$ cat config.mk
export PLATFORM = ihp-sg13g2
export DESIGN_NAME = sl_tx_scheduler
export DESIGN_NICKNAME = d
export VERILOG_FILES = /design/src/rtl/sl_tx_scheduler.sv
export SDC_FILE = /design/constraint.sdc
export NUM_CORES = 1
export LEC_CHECK = 0
export BUFFER_PORTS_ARGS = -buffer_cell sg13g2_buf_2
export CORE_ASPECT_RATIO = 1.4
export CORE_MARGIN = 20
export CORE_UTILIZATION = 41
export DETAILED_ROUTE_END_ITERATION = 7
export PLACE_DENSITY = 0.71
export REMOVE_ABC_BUFFERS = 1
export SLEW_MARGIN = 30
export SYNTH_ARGS = -nofsm -noshare
export SYNTH_HDL_FRONTEND = slang
export SYNTH_SLANG_ARGS = --single-unit
$ cat constraint.sdc
create_clock -name clk -period 1.6 [get_ports clk]
set_input_delay 0.4 -clock clk [delete_from_list [all_inputs] [get_ports clk]]
set_output_delay 0.4 -clock clk [all_outputs]
set_load 0.05 [all_outputs]
$ cat src/rtl/sl_tx_scheduler.sv
// sl_tx_scheduler: round-robin arbiter that feeds one 32-bit word at a time
// from four requesters into a single SL transmitter, with start/done
// watchdogs and a fixed idle gap between words.
module sl_tx_scheduler #(
  parameter int unsigned START_WAIT = 64,
  parameter int unsigned DONE_WAIT  = 4096,
  parameter int unsigned GAP_CYCLES = 2
) (
  input  logic         clk,
  input  logic         rst,
  input  logic [3:0]   req_valid,
  input  logic [127:0] req_data,
  input  logic [39:0]  req_config,
  output logic [3:0]   req_ready,
  output logic [3:0]   done,
  output logic [31:0]  tx_data,
  output logic [9:0]   tx_config,
  output logic         tx_send,
  input  logic         tx_busy,
  output logic [1:0]   grant_id,
  output logic         busy,
  output logic         timeout_err
);

  typedef enum logic [2:0] {
    S_IDLE       = 3'd0,
    S_LOAD       = 3'd1,
    S_SEND       = 3'd2,
    S_WAIT_START = 3'd3,
    S_WAIT_DONE  = 3'd4,
    S_GAP        = 3'd5
  } state_e;

  localparam logic [15:0] START_LAST = 16'(START_WAIT - 1);
  localparam logic [15:0] DONE_LAST  = 16'(DONE_WAIT - 1);
  localparam logic [15:0] GAP_LAST   = 16'(GAP_CYCLES - 1);
  localparam logic [9:0]  CFG_RESET  = 10'b0100001000;

  // Round-robin pick: returns {found, index}; the requester right after ptr
  // has highest priority, ptr itself the lowest.
  function automatic logic [2:0] rr_pick(input logic [1:0] ptr, input logic [3:0] valid);
    logic [2:0] res;
    logic [1:0] idx;
    res = 3'b000;
    for (int k = 4; k >= 1; k--) begin
      idx = ptr + 2'(k);
      if (valid[idx]) begin
        res = {1'b1, idx};
      end
    end
    return res;
  endfunction

  state_e      state_q, state_d;
  logic [15:0] cnt_q, cnt_d;
  logic [1:0]  rr_ptr_q, rr_ptr_d;
  logic [1:0]  grant_id_q, grant_id_d;
  logic [31:0] tx_data_q, tx_data_d;
  logic [9:0]  tx_config_q, tx_config_d;
  logic [3:0]  req_ready_q, req_ready_d;
  logic [3:0]  done_q, done_d;
  logic        tx_send_q, tx_send_d;
  logic        timeout_err_q, timeout_err_d;
  logic        busy_q, busy_d;
  logic [2:0]  pick_s;

  // Next-state, counter and registered-output computation.
  always_comb begin
    state_d       = state_q;
    cnt_d         = cnt_q;
    rr_ptr_d      = rr_ptr_q;
    grant_id_d    = grant_id_q;
    tx_data_d     = tx_data_q;
    tx_config_d   = tx_config_q;
    req_ready_d   = 4'b0000;
    done_d        = 4'b0000;
    tx_send_d     = 1'b0;
    timeout_err_d = 1'b0;
    pick_s        = rr_pick(rr_ptr_q, req_valid);
    case (state_q)
      S_IDLE: begin
        // A busy transmitter in IDLE (foreign or residual send) blocks grants.
        if (pick_s[2] && !tx_busy) begin
          state_d     = S_LOAD;
          rr_ptr_d    = pick_s[1:0];
          grant_id_d  = pick_s[1:0];
          tx_data_d   = req_data[{pick_s[1:0], 5'b00000} +: 32];
          tx_config_d = req_config[6'(pick_s[1:0]) * 6'd10 +: 10];
          req_ready_d = 4'b0001 << pick_s[1:0];
        end else begin
          state_d = S_IDLE;
        end
      end
      S_LOAD: begin
        state_d   = S_SEND;
        tx_send_d = 1'b1;
      end
      S_SEND: begin
        state_d = S_WAIT_START;
        cnt_d   = 16'd0;
      end
      S_WAIT_START: begin
        if (tx_busy) begin
          state_d = S_WAIT_DONE;
          cnt_d   = 16'd0;
        end else if (cnt_q >= START_LAST) begin
          state_d       = S_GAP;
          cnt_d         = 16'd0;
          timeout_err_d = 1'b1;
        end else begin
          cnt_d = cnt_q + 16'd1;
        end
      end
      S_WAIT_DONE: begin
        if (!tx_busy) begin
          state_d = S_GAP;
          cnt_d   = 16'd0;
          done_d  = 4'b0001 << grant_id_q;
        end else if (cnt_q >= DONE_LAST) begin
          state_d       = S_GAP;
          cnt_d         = 16'd0;
          timeout_err_d = 1'b1;
        end else begin
          cnt_d = cnt_q + 16'd1;
        end
      end
      S_GAP: begin
        if (cnt_q >= GAP_LAST) begin
          state_d = S_IDLE;
          cnt_d   = 16'd0;
        end else begin
          cnt_d = cnt_q + 16'd1;
        end
      end
      default: begin
        state_d = S_IDLE;
        cnt_d   = 16'd0;
      end
    endcase
    busy_d = (state_d != S_IDLE);
  end

  // State, counter and output registers with synchronous reset.
  always_ff @(posedge clk) begin
    if (rst) begin
      state_q       <= S_IDLE;
      cnt_q         <= 16'd0;
      rr_ptr_q      <= 2'd3;
      grant_id_q    <= 2'd0;
      tx_data_q     <= 32'd0;
      tx_config_q   <= CFG_RESET;
      req_ready_q   <= 4'b0000;
      done_q        <= 4'b0000;
      tx_send_q     <= 1'b0;
      timeout_err_q <= 1'b0;
      busy_q        <= 1'b0;
    end else begin
      state_q       <= state_d;
      cnt_q         <= cnt_d;
      rr_ptr_q      <= rr_ptr_d;
      grant_id_q    <= grant_id_d;
      tx_data_q     <= tx_data_d;
      tx_config_q   <= tx_config_d;
      req_ready_q   <= req_ready_d;
      done_q        <= done_d;
      tx_send_q     <= tx_send_d;
      timeout_err_q <= timeout_err_d;
      busy_q        <= busy_d;
    end
  end

  assign req_ready   = req_ready_q;
  assign done        = done_q;
  assign tx_data     = tx_data_q;
  assign tx_config   = tx_config_q;
  assign tx_send     = tx_send_q;
  assign grant_id    = grant_id_q;
  assign busy        = busy_q;
  assign timeout_err = timeout_err_q;

endmodule
# ---- Yosys cells after proc, flatten, opt, wreduce, memory -nomap -nowiden
# Index checks and enable logic that the tools add are counted.
dict set report totals {
  wordCells 74
  in_bits 175
  output_inout_bits 55
  reg_bits 76
}
dict set report op_classes {
  shifts 4
  eq_ne 5
  magnitude_cmp 7
  multipliers 1
  bitwise_logic 3
  n_reduce_logical 8
  add_sub_neg 4
  mux 31
}
# operator n
set op_table {}
lappend op_table {{$shiftx A128 B8 Y32} 1}
lappend op_table {{$mux W16} 5}
lappend op_table {{$pmux W16 S4} 1}
lappend op_table {{$shiftx A40 B7 Y10} 1}
lappend op_table {{$mux W3} 9}
lappend op_table {{$pmux W3 S6} 1}
lappend op_table {{$add A16 B1 Y16 const B} 1}
lappend op_table {{$ge A16 B1 Y1 const B} 1}
lappend op_table {{$ge A16 B12 Y1 const B} 1}
lappend op_table {{$ge A16 B6 Y1 const B} 1}
lappend op_table {{$lt A2 B3 Y1 const B} 4}
lappend op_table {{$mux W1} 10}
lappend op_table {{$bmux W1 S2} 4}
lappend op_table {{$shl A1 B2 Y4 const A} 2}
lappend op_table {{$eq A3 B2 Y1 const B} 2}
lappend op_table {{$eq A3 B3 Y1 const B} 2}
lappend op_table {{$reduce_or A3 Y1} 2}
lappend op_table {{$mul A2 B3 Y5 const B} 1}
lappend op_table {{$add A2 B2 Y2 const B} 2}
lappend op_table {{$eq A3 B1 Y1 const B} 1}
lappend op_table {{$logic_not A3 Y1} 1}
lappend op_table {{$not A1 Y1} 3}
lappend op_table {{$reduce_bool A3 Y1} 1}
lappend op_table {{$add A2 B1 Y2 const B} 1}
lappend op_table {{other kinds (5)} 5}

# ---- Longest topological paths before layout
# Gate-level depths: netlist (run 1).
dict set report depth {
  word_depth 10
  depth_mapped 9
  depth_no_buf 6
}

# ---- Worst setup path after synthesis (run 1)
# Ideal clock, no wire load.
dict set report synth_timing {
  kind {input-to-reg}
  start {input req_valid[3]}
  end {register tx_config_q[7], in the netlist tx_config[7]}
  required_time_ps 1480
  slack_ps 203
  path_buffers 3
  stages 9
  arrival_time_ps 1277
  setup_time_ps 120
  path_cell_list {nor2b_1 -> o21ai_1 -> and3_1 -> buf_2 -> buf_8 -> buf_4 -> mux2_1 -> a22oi_1 -> nand2_1}
}
dict set report synth_via {
  elab_chain_len 8
  elab_cells_between_ends 16
  cone_classes {mul (1); shift (1); mux (12); reduce/logical (2)}
}
# element line_no
set synth_lines {}
lappend synth_lines {{start, declared} 11} ;# input logic [3:0] req_valid,
lappend synth_lines {{$bmux W1 S2} 47} ;# if (valid[idx]) begin
lappend synth_lines {{$mux W1 (not written as such)} 47}
lappend synth_lines {{$mux W3 (3 in a row)} 47}
lappend synth_lines {{$mux W3 (*)} 47}
lappend synth_lines {{$mul A2 B3 Y5 / $logic_and A1 B1 Y1 (equally long branches)} {88, 83}}
lappend synth_lines {{$shiftx A40 B7 Y10 / $reduce_and A2 Y1 (equally long branches)} -}
lappend synth_lines {{end signal, assigned} 163} ;# tx_config_q <= tx_config_d;
lappend synth_lines {{end, declared} 59} ;# logic [9:0] tx_config_q, tx_config_d;
# Mark *: on every way between the ends. The rest lies on a longest branch, timed or not. The select of a mux whose other input is x is not followed.
# A chain may end at the register's enable or synchronous reset.

# ---- Worst setup path in the final report (run 1)
dict set report layout_timing {
  start {register state_q[0]}
  end {register cnt_q[2]}
}
dict set report layout_via {
  elab_chain_len 3
  elab_cells_between_ends 7
  cone_classes {eq/ne (4); mux (1); reduce/logical (2)}
}
# element line_no
set layout_lines {}
lappend layout_lines {{start, declared} 54} ;# state_e state_q, state_d;
lappend layout_lines {{start signal, assigned} 158} ;# state_q <= state_d;
lappend layout_lines {{$eq A3 B1 Y1 / $logic_not A3 Y1 (equally long branches)} 80} ;# case (state_q)
lappend layout_lines {{$reduce_or A2 Y1 (no line)} -}
lappend layout_lines {{$pmux W16 S4} 80}
lappend layout_lines {{end signal, assigned} 159} ;# cnt_q <= cnt_d;
lappend layout_lines {{end, declared} 55} ;# logic [15:0] cnt_q, cnt_d;
# Several ways; a longest one is shown, not always the timed one.

==> results of run 1 <==
## layout make-up
type	instances	share of cell area [%]
clock buffer	17	6.49
clock inverter	8	0.377
inverter	9	0.424
multi-input combinational	352	34.5
sequential	72	30.5
tie	72	4.52
timing repair buffer	277	23.1
## flip-flops by register name (all words and copies together) (netlist names)
| name | flops |
|---|---|
| state_q | 3 |
| busy | 1 |
| timeout_err | 1 |
| req_ready | 4 |
| tx_data | 32 |
| cnt_q | 12 |
| tx_send | 1 |
| grant_id | 2 |
| tx_config | 10 |
| rr_ptr_q | 2 |
| done | 4 |
## logic make-up (layout without fill, tap and decap cells)
logic type | count (synthesis) | in the layout | share of synthesized area [%]
muxes | 83 | 83 | 19.1
xor gates and xnor gates | 5 | 5 | 0.908
and+or+nand+nor | 187 | 187 | 19.8
DFF | 72 | 72 | 44.1
other | 1 | 72 | 0.0908
AOI/OAI and AO/OA | 77 | 77 | 10.0
buffers and inverters | 45 | 311 | 5.95
## stage by stage
| step | setup TNS [ns] | util (%) |
|---|---|---|
| 2_1_floorplan | -26.32 | - |
| 3_3_place_gp | 0 | 56.3 |
| 3_5_place_dp | 0 | 56.3 |
| 4_1_cts | 0 | 60.4 |
| 5_1_grt | 0 | 60.4 |
| 6_report | 0 | 60.4 |
## critical path, delay by kind of cell (launching register included)
kind               cells  cell delay, ns
AOI/OAI and AO/OA      2            0.22
and+or+nand+nor        4            0.75
DFF                    1            0.28
## power groups by stage
stage	clock, mW	sequential, mW	combinational (mW)
after global placement	0	2.78	1.37
after detailed placement	0	2.78	1.39
after global routing	2.25	2.78	1.50
final	2.14	2.76	1.39
after CTS	2.17	2.76	1.40
after floorplan	0	3.05	0.585
## layout by cell type, fill, tap and decap left out, types with 6 or more instances in the layout
cell             Yosys  final
sg13g2_nor3_1       11     11
sg13g2_a21o_1        6      6
sg13g2_nor2_1       26     26
sg13g2_mux2_1       82     82
sg13g2_o21ai_1      12     12
sg13g2_a22oi_1      42     42
sg13g2_inv_1         9     17
sg13g2_a21oi_1      16     16
sg13g2_nand3_1       8      8
sg13g2_buf_16        0     16
sg13g2_buf_2        17    236
sg13g2_dfrbpq_1     72     72
sg13g2_and2_1        9      9
sg13g2_tiehi         1     72
sg13g2_nand2_1      95     95
sg13g2_nand2b_1      6      6
sg13g2_buf_8         6     13
sg13g2_buf_1         8     24
## per-layer routing
| metal | GRT usage, % | part of all wire [%] | vias up |
|---|---|---|---|
| Metal4 | 0.138 | 3.0 | 2 |
| Metal1 | - | - | 2309 |
| Metal5 | 0 | 0.061 | - |
| Metal2 | 25.1 | 59 | 1893 |
| Metal3 | 11.8 | 37 | 75 |
## worst max-delay path by stage
stage / slack, ns / endpoint / cells past startpoint
after floorplan: -0.80 / tx_config[0] / 6
after global placement: 0.06 / tx_data[30] / 9
after detailed placement: 0.00004 / tx_data[30] / 9
after CTS: 0.26 / cnt_q[2] / 6
after global routing: 0.14 / cnt_q[2] / 6
final: 0.23 / cnt_q[2] / 6
==> Flow_metrics.wiki, run 1 <==
{| class="wikitable"
! Metric !! Value
|-
| Master of the slowest instance on the critical path || sg13g2_dfrbpq_1
|-
| Startpoint Class || flop
|-
| Worst Path Max Fanout || 7
|-
| Gate count after technology mapping || 470
|-
| Number of antenna-violating nets in the routed design || 0
|-
| Width of the die || 158 µm
|-
| Global placer's final weighted congestion || 0.527
|-
| Combinational fraction of design power || 22.1%
|-
| Post-route Metal2 wirelength || 12800 µm
|-
| Peak supply drop || 8.36 mV
|-
| Footprint of the flip-flops and latches || 0.00353 mm²
|-
| Setup WS post-layout || 0.227 ns
|-
| Final hold vios || 0
|-
| Clock Sink Count || 72
|-
| Synthesized area per cell || 17.0 µm²
|-
| Largest cells by area after synthesis || sg13g2_dfrbpq_1 (44%), sg13g2_mux2_1 (19%), sg13g2_nand2_1 (8.6%)
|-
| Number of tap cells added at floorplan || 0
|-
| Number of synthesized register bits || 72
|-
| Clock H-tree levels || 4
|-
| Cell chosen for the clock root || sg13g2_buf_8
|-
| Buffer levels on the longest clock path || 2
|-
| Proportion of total power due to net switching || 23.2%
|-
| Total Wirelength || 21400 µm
|-
| TritonCTS clock tree || done
|-
| # port buffers || 229
|-
| Area of the core || 0.0191 mm²
|-
| Max Transition Viols Final || 0
|-
| Final worst path period share || 85.8%
|-
| Failing checks || max-fanout violations
|-
| Headroom to the max-slew limit || 90.4%
|-
| Worst-Skew Late Latency || 0.29 ns
|-
| Via count of the first global-routing pass || 4473
|-
| Diodes inserted || 0
|-
| Place WS || 0.0000390 ns
|-
| Most numerous cell types in the synthesized netlist || sg13g2_nand2_1 (95), sg13g2_mux2_1 (82), sg13g2_dfrbpq_1 (72)
|-
| Mean routed wirelength per cell || 26.6 µm
|-
| Number of standard cells in the layout, taps in and fillers out || 807
|-
| Register area share after synthesis || 44.1%
|-
| Layout cell share with drive strength beyond 1 || 34.3%
|-
| Total DRC errors in the routed layout || 0
|-
| Clock network fraction of design power || 33.9%
|-
| Worst setup path start || state_q[0]
|-
| Worst setup path category || flop to flop
|-
| Count of different cell masters after synthesis || 33
|-
| Library cell occupying the most area in the post-synthesis netlist || sg13g2_dfrbpq_1
|-
| Setup clock skew after layout || 0.00565 ns
|-
| Achievable Freq || 729 MHz
|-
| Switching power of the nets || 1.46 mW
|-
| Cell depth of the worst hold path || 2
|-
| Pins over their fanout limit || 1
|-
| Resized cells post-CTS || 0
|-
| Number of detailed-route iterations in the first pass || 4
|-
| Netlist area before placement || 0.00800 mm²
|-
| Reg power frac || 43.9%
|-
| Number of setup buffers added after CTS || 0
|-
| Cell Rows || 43
|-
| Total congestion overflow after global routing || 0
|-
| Post-cts hold buffer count || 0
|-
| Metal3 wire length || 8030 µm
|-
| Max cap viols || 0
|-
| NumNets Final || 976
|-
| Cells along the critical path || nand3b_1 -> nor4_2 -> a22oi_1 -> or2_1 -> nor3_1 -> a21o_1
|-
| Worst stage delay on the critical path || 0.28 ns
|-
| Share of the synthesized area in the top cell type || 44.1%
|-
| All-Layer GR Usage || 8.92%
|-
| Capturing element type of the critical path || flop
|-
| Cell leakage power || 557 nW
|-
| # setup viols final || 0
|-
| Worst slew pin tran || 0.241 ns
|-
| Total via count after detailed routing || 4279
|-
| Die Height || 205 µm
|-
| Global-route wire length before repair || 31900 µm
|-
| Internal power component || 4.83 mW
|-
| Syn-to-layout area delta || 44.4%
|-
| Area after DPL || 0.0108 mm²
|-
| Cell Pwr Density || 545 mW/mm²
|-
| Area of combinational cells with multiple inputs || 0.00399 mm²
|-
| Initial antenna violation count || 0
|-
| Fill count || 1028
|-
| Effective utilization at floorplan || 41.8%
|-
| Most used DFF post-synth || sg13g2_dfrbpq_1
|-
| Metal4 WL || 647 µm
|-
| Reg-to-reg critical path endpoint || cnt_q[2]
|-
| Post-layout instance area || 0.0115 mm²
|-
| Hold path startpoint || tx_data[1]
|-
| Data arrival time of the worst path || 1.54 ns
|-
| Overall die area || 0.0324 mm²
|-
| R2R setup slack || 0.23 ns
|-
| Placed Cells || 782
|-
| End of the worst hold path || tx_data[1]
|-
| Worst slack on hold paths || 0.280 ns
|-
| Number of buffers added by the clock tree synthesis step || 17
|-
| Largest net degree at the start of global routing || 17
|-
| FF-to-FF Start || state_q[0]
|-
| Count leader, synth || sg13g2_nand2_1
|-
| Register-to-Register Path Depth || 6
|-
| Worst Hold Class || flop to flop
|-
| Design Power || 6.29 mW
|-
| Detailed-placement wirelength estimate || 18300 µm
|-
| Ports placed on the boundary || 230
|-
| Yosys warns || 1
|-
| Final min period || 1.37 ns
|-
| Result of the run || finished, violations left
|-
| Setup repair after global routing missed its margin || false
|-
| Initial drt markers || 201
|-
| Clock transition time at the flip-flop clock pins of the worst setup and hold paths || 0.03 ns
|-
| Via density || 5.30
|-
| Required time of the worst setup path || 1.77 ns
|}
(Power assumes the default switching activity.)
==> run 2, diff against run 1 <==
Settings changed: CORE_ASPECT_RATIO 1.4 to default.
==> run 2 against run 1 <==
  * Maximum frequency up 0.37%
  * First-iteration DRC count up 31%
  * Register-to-register slack about the same
  * Global-route usage down 0.37 points
  * Final cell count up 0.37%
  * Clock skew up 0.0040 ns
  * Worst setup slack better by 0.0051 ns
  * Sequential power about the same
  * The flow still finishes with violations (max-fanout violations)
  * Clock-buffer cell count unchanged
  * Wire length down 0.45%
==> Flow_metrics.wiki, run 2 (synthesized netlist as in run 1, its figures left out) <==
{| class="wikitable"
! Metric !! Value
|-
| Result of the run || finished, violations left
|-
| Failing checks || max-fanout violations
|-
| FF-to-FF Start || state_q[0]
|-
| Worst-Skew Late Latency || 0.30 ns (about the same)
|-
| Width of the die || 180 µm (+14%)
|-
| R2R setup slack || 0.23 ns (about the same)
|-
| Setup clock skew after layout || 0.00961 ns (+0.00397 ns)
|-
| Cell Pwr Density || 543 mW/mm² (-0.38%)
|-
| Max Transition Viols Final || 0 (unchanged)
|-
| Capturing element type of the critical path || flop
|-
| Worst slew pin tran || 0.303 ns (+0.0619 ns)
|-
| Post-cts hold buffer count || 0 (unchanged)
|-
| Cells along the critical path || nand3b_1 -> nor4_2 -> a22oi_1 -> or2_1 -> o21ai_1 -> a21o_1
|-
| Number of tap cells added at floorplan || 0 (unchanged)
|-
| Peak supply drop || 10.3 mV (+23%)
|-
| Number of buffers added by the clock tree synthesis step || 17 (unchanged)
|-
| Clock network fraction of design power || 34.0% (about the same)
|-
| Initial antenna violation count || 0 (unchanged)
|-
| Internal power component || 4.82 mW (-0.35%)
|-
| Data arrival time of the worst path || 1.54 ns (about the same)
|-
| Combinational fraction of design power || 21.8% (-0.3 points)
|-
| Detailed-placement wirelength estimate || 18100 µm (-0.64%)
|-
| Area of combinational cells with multiple inputs || 0.00399 mm² (unchanged)
|-
| Worst setup path category || flop to flop
|-
| Cell chosen for the clock root || sg13g2_buf_8
|-
| Worst setup path start || state_q[0]
|-
| Layout cell share with drive strength beyond 1 || 34.1% (-0.25 points)
|-
| Commonest non-fill, non-tap cell in the layout || sg13g2_buf_2
|-
| Overall die area || 0.0323 mm² (-0.49%)
|-
| Number of setup buffers added after CTS || 0 (unchanged)
|-
| Via density || 5.32 (+0.42%)
|-
| Number of standard cells in the layout, taps in and fillers out || 810 (+0.37%)
|-
| Highest metal layer used by the detailed router || Metal4
|-
| Global-route wire length before repair || 30900 µm (-3.2%)
|-
| All-Layer GR Usage || 8.54% (-0.37 points)
|-
| Buffer levels on the longest clock path || 2 (unchanged)
|-
| Mean routed wirelength per cell || 26.4 µm (-0.82%)
|-
| Switching power of the nets || 1.44 mW (-1.1%)
|-
| Cell Rows || 36 (-16%)
|-
| Last element of the critical path || cnt_q[1]
|-
| Worst stage delay on the critical path || 0.27 ns (about the same)
|-
| Via count of the first global-routing pass || 4493 (+0.45%)
|-
| Post-route Metal2 wirelength || 11100 µm (-13%)
|-
| Number of antenna-violating nets in the routed design || 0 (unchanged)
|-
| Reg power frac || 44.2% (+0.3 points)
|-
| Worst Path Max Fanout || 7 (unchanged)
|-
| Ports placed on the boundary || 230 (unchanged)
|-
| Highest-count cells in the layout ignoring fill and taps || sg13g2_buf_2 (240), sg13g2_nand2_1 (95), sg13g2_mux2_1 (82)
|-
| Metal3 wire length || 10000 µm (+25%)
|-
| Worst Hold Class || flop to flop
|-
| Effective utilization at floorplan || 42.2% (+0.38 points)
|-
| # setup viols final || 0 (unchanged)
|-
| Achievable Freq || 731 MHz (+0.37%)
|-
| Required time of the worst setup path || 1.77 ns (about the same)
|-
| Final worst path period share || 85.5% (-0.32 points)
|-
| Die Height || 180 µm (-12%)
|-
| Total DRC errors in the routed layout || 0 (unchanged)
|-
| Global placer's final weighted congestion || 0.618 (+17%)
|-
| Final min period || 1.37 ns (-0.00510 ns)
|-
| TritonCTS clock tree || done
|-
| Metal4 WL || 234 µm (-64%)
|-
| Initial drt markers || 264 (+31%)
|-
| Placed Cells || 785 (+0.38%)
|-
| Post-Route Setup TNS || 0 ns (unchanged)
|-
| Area of the core || 0.0189 mm² (-0.90%)
|-
| Syn-to-layout area delta || 44.2%
|-
| Clock Sink Count || 72 (unchanged)
|-
| Total congestion overflow after global routing || 0 (unchanged)
|-
| Fill count || 1006 (-2.1%)
|-
| Headroom to the max-slew limit || 87.9% (-2.5 points)
|-
| Final hold vios || 0 (unchanged)
|-
| Total via count after detailed routing || 4313 (+0.79%)
|-
| Register-to-Register Path Depth || 6 (unchanged)
|-
| Resized cells post-CTS || 0 (unchanged)
|-
| Startpoint Class || flop
|-
| Diodes inserted || 0 (unchanged)
|-
| Largest net degree at the start of global routing || 17 (unchanged)
|-
| Number of detailed-route iterations in the first pass || 4 (unchanged)
|-
| Number of flip-flops under the largest register name || 32 (unchanged)
|-
| Cell leakage power || 546 nW (-1.9%)
|-
| Total Wirelength || 21300 µm (-0.45%)
|-
| Proportion of total power due to net switching || 23.0% (-0.13 points)
|-
| Clock H-tree levels || 4 (unchanged)
|-
| Max cap viols || 0 (unchanged)
|-
| Reg-to-reg critical path endpoint || cnt_q[1]
|-
| Setup repair after global routing missed its margin || false
|-
| NumNets Final || 979 (+0.31%)
|-
| Footprint of the flip-flops and latches || 0.00353 mm² (unchanged)
|-
| Master of the slowest instance on the critical path || sg13g2_dfrbpq_1
|-
| Pins over their fanout limit || 1 (unchanged)
|-
| # port buffers || 229 (unchanged)
|-
| Clock transition time at the flip-flop clock pins of the worst setup and hold paths || 0.03 ns (about the same)
|}
-- run 2: stage by stage --
| step | worst slack [ns] | power (mW) | utilization [%] | hold slack, ns | area (µm²) |
|---|---|---|---|---|---|
| floorplan | -0.798 | 3.63 | - | 0.278 | 8080 |
| global placement | 0.0222 | 4.13 | 56.7 | 0.272 | 10700 |
| detailed placement | -0.0192 | 4.16 | 56.7 | 0.275 | 10700 |
| CTS | 0.237 | 6.31 | 60.9 | 0.282 | 11500 |
| global route | 0.128 | 6.48 | 60.9 | 0.297 | 11500 |
| finish | 0.232 | 6.26 | 60.9 | 0.280 | 11500 |
-- run 2: how the worst min path moves through the flow --
stage	startpoint	to	slack, ns	cells after the start
5_1_grt	tx_data[5]	tx_data[5]	0.30	2
3_5_place_dp	tx_data[20]	tx_data[20]	0.27	2
6_report	tx_data[10]	tx_data[10]	0.28	2
2_1_floorplan	cnt_q[11]	cnt_q[11]	0.28	2
4_1_cts	tx_data[20]	tx_data[20]	0.28	2
3_3_place_gp	tx_data[0]	tx_data[0]	0.27	2
-- run 2: metal layers --
layer / global-route usage [%] / vias up
Metal1: - / 2319
Metal4: 0 / 0
Metal5: 0 / -
Metal3: 14.2 / 63
Metal2: 20.7 / 1931
-- run 2: power groups by stage --
stage / Clock, mW / Combinational, mW / Sequential, mW
2_1_floorplan: 0 / 0.585 / 3.05
3_3_place_gp: 0 / 1.35 / 2.78
3_5_place_dp: 0 / 1.37 / 2.79
4_1_cts: 2.17 / 1.37 / 2.77
5_1_grt: 2.24 / 1.46 / 2.78
6_report: 2.13 / 1.37 / 2.77
-- run 2: final cells by class --
class | instances | area share (%)
multi-input combinational | 352 | 34.6
sequential | 72 | 30.6
timing repair buffer | 280 | 23.0
clock buffer | 17 | 6.50
tie | 72 | 4.53
inverter | 9 | 0.425
clock inverter | 8 | 0.378
-- run 2: critical path, delay by kind of cell (launching register included) --
kind | cells | cell delay (ns)
flops | 1 | 0.27
compound gates | 3 | 0.34
simple gates | 3 | 0.63
==> run 3, diff against run 2 <==
Clock period 1.6 ns to 1.5 ns, I/O delays scaled along.
==> run 3 against run 2 <==
  * The run still ends with max-fanout violations unresolved
  * Die area is the same
  * Final cell count is 0.86% higher
  * Maximum frequency up 2.9%
  * Worst setup slack worse by 0.062 ns
==> Flow_metrics.wiki, run 3 (synthesized netlist as in run 1, its figures left out) <==
{| class="wikitable"
! Metric !! Value
|-
| Mean routed wirelength per cell || 26.4 µm (+0.33%)
|-
| Via count of the first global-routing pass || 4545 (+1.2%)
|-
| Hold path startpoint || tx_data[1]
|-
| Commonest non-fill, non-tap cell in the layout || sg13g2_buf_2
|-
| Result of the run || finished, violations left
|-
| Required time of the worst setup path || 1.68 ns (-0.09 ns)
|-
| Width of the die || 180 µm (unchanged)
|-
| Final hold vios || 0 (unchanged)
|-
| Max cap viols || 0 (unchanged)
|-
| Clock Sink Count || 72 (unchanged)
|-
| # setup viols final || 0 (unchanged)
|-
| Setup WS post-layout || 0.170 ns (-0.0621 ns)
|-
| Number of tap cells added at floorplan || 0 (unchanged)
|-
| Effective utilization at floorplan || 42.2% (unchanged)
|-
| Detailed-placement wirelength estimate || 18200 µm (+0.35%)
|-
| Worst Path Max Fanout || 6 (-1)
|-
| Global placer's final weighted congestion || 0.607 (-1.7%)
|-
| # port buffers || 229 (unchanged)
|-
| Pins over their fanout limit || 1 (unchanged)
|-
| Largest net degree at the start of global routing || 17 (unchanged)
|-
| Cell chosen for the clock root || sg13g2_buf_8
|-
| Clock H-tree levels || 4 (unchanged)
|-
| Overall die area || 0.0323 mm² (unchanged)
|-
| Total via count after detailed routing || 4419 (+2.5%)
|-
| Worst slew pin tran || 0.245 ns (-0.0583 ns)
|-
| Peak supply drop || 15.7 mV (+53%)
|-
| Layout cell share with drive strength beyond 1 || 34.9% (+0.81 points)
|-
| Syn-to-layout area delta || 46.7%
|-
| NumNets Final || 986 (+0.72%)
|-
| Number of antenna-violating nets in the routed design || 0 (unchanged)
|-
| Placed Cells || 792 (+0.89%)
|-
| Worst setup path category || flop to flop
|-
| Global-route wire length before repair || 31200 µm (+0.95%)
|-
| Startpoint Class || flop
|-
| Highest-count cells in the layout ignoring fill and taps || sg13g2_buf_2 (238), sg13g2_nand2_1 (95), sg13g2_mux2_1 (82)
|-
| Cell leakage power || 542 nW (-0.88%)
|-
| Post-cts hold buffer count || 0 (unchanged)
|-
| Cell Pwr Density || 576 mW/mm² (+6.2%)
|-
| Post-layout instance area || 0.0117 mm² (+1.7%)
|-
| Number of standard cells in the layout, taps in and fillers out || 817 (+0.86%)
|-
| Data arrival time of the worst path || 1.50 ns (-0.04 ns)
|-
| Final design utilization || 61.9% (+1.1 points)
|-
| Total Wirelength || 21600 µm (+1.2%)
|-
| Initial antenna violation count || 0 (unchanged)
|-
| Headroom to the max-slew limit || 90.2% (+2.3 points)
|-
| Capturing element type of the critical path || flop
|-
| Diodes inserted || 0 (unchanged)
|-
| Number of buffers added by the clock tree synthesis step || 17 (unchanged)
|-
| Initial drt markers || 246 (-6.8%)
|-
| All-Layer GR Usage || 8.69% (+0.15 points)
|-
| Clock transition time at the flip-flop clock pins of the worst setup and hold paths || 0.03 ns (about the same)
|-
| Cell Rows || 36 (unchanged)
|-
| Area of the core || 0.0189 mm² (unchanged)
|-
| Place WS || -0.0517 ns (-0.0325 ns)
|-
| Ports placed on the boundary || 230 (unchanged)
|-
| Design Power || 6.76 mW (+8.0%)
|-
| Worst Hold Class || flop to flop
|-
| Setup repair after global routing missed its margin || false
|-
| Max Transition Viols Final || 0 (unchanged)
|-
| Total congestion overflow after global routing || 0 (unchanged)
|-
| FF-to-FF Start || state_q[2]
|-
| Via density || 5.41 (+1.6%)
|-
| Total DRC errors in the routed layout || 0 (unchanged)
|-
| Resized cells post-CTS || 0 (unchanged)
|-
| Failing checks || max-fanout violations
|-
| Achievable Freq || 752 MHz (+2.9%)
|-
| Buffer levels on the longest clock path || 2 (unchanged)
|-
| Number of detailed-route iterations in the first pass || 4 (unchanged)
|-
| Final worst path period share || 88.6% (+3.2 points)
|-
| TritonCTS clock tree || done
|-
| Number of setup buffers added after CTS || 0 (unchanged)
|-
| Die Height || 180 µm (unchanged)
|-
| Final min period || 1.33 ns (-0.0379 ns)
|-
| Area after DPL || 0.0109 mm² (+1.9%)
|-
| Number of flip-flops under the largest register name || 32 (unchanged)
|-
| Worst-Skew Late Latency || 0.30 ns (about the same)
|-
| Setup clock skew after layout || 0.00772 ns (-0.00189 ns)
|-
| Worst setup path start || state_q[2]
|}
-- run 3: worst paths after layout --
kind | to | slack [ns] | cells after the start
max | cnt_q[1] | 0.17 | 6
min | tx_data[1] | 0.28 | 2
max reg2reg | cnt_q[1] | 0.17 | 6
min reg2reg | tx_data[1] | 0.28 | 2
-- run 3: per-layer routing --
layer / track usage [%] / routed length, µm
Metal2: 21.7 / 11300
Metal3: 13.9 / 9770
Metal4: 0 / 544
Metal5: 0 / 0
-- run 3: through the flow --
stage          TNS (ns)  hold slack (ns)
5_1_grt               0            0.298
4_1_cts               0            0.284
6_report              0            0.280
3_3_place_gp    -0.0823            0.270
2_1_floorplan    -29.92            0.278
3_5_place_dp      -1.30            0.276
-- run 3: area by class of cell --
cell class / instances / area [µm²]
timing repair buffer: 287 / 2850
clock buffer: 17 / 749
sequential: 72 / 3530
fill: 1004 / 7210
tie: 72 / 523
multi-input combinational: 352 / 3990
clock inverter: 8 / 43.5
inverter: 9 / 49.0
-- run 3: report_power, final --
part           switching (mW)  internal (mW)
Sequential             0.0779           2.87
Clock                   0.665           1.61
Combinational           0.817          0.723
Total                    1.56           5.20
-- run 3: worst max-delay path, stage by stage, from the launching register on --
cell             delay [ns]
sg13g2_dfrbpq_1        0.22
sg13g2_nand3b_1        0.26
sg13g2_nor4_2          0.23
sg13g2_a22oi_1         0.11
sg13g2_or2_1           0.16
sg13g2_o21ai_1         0.10
sg13g2_a21o_1          0.12
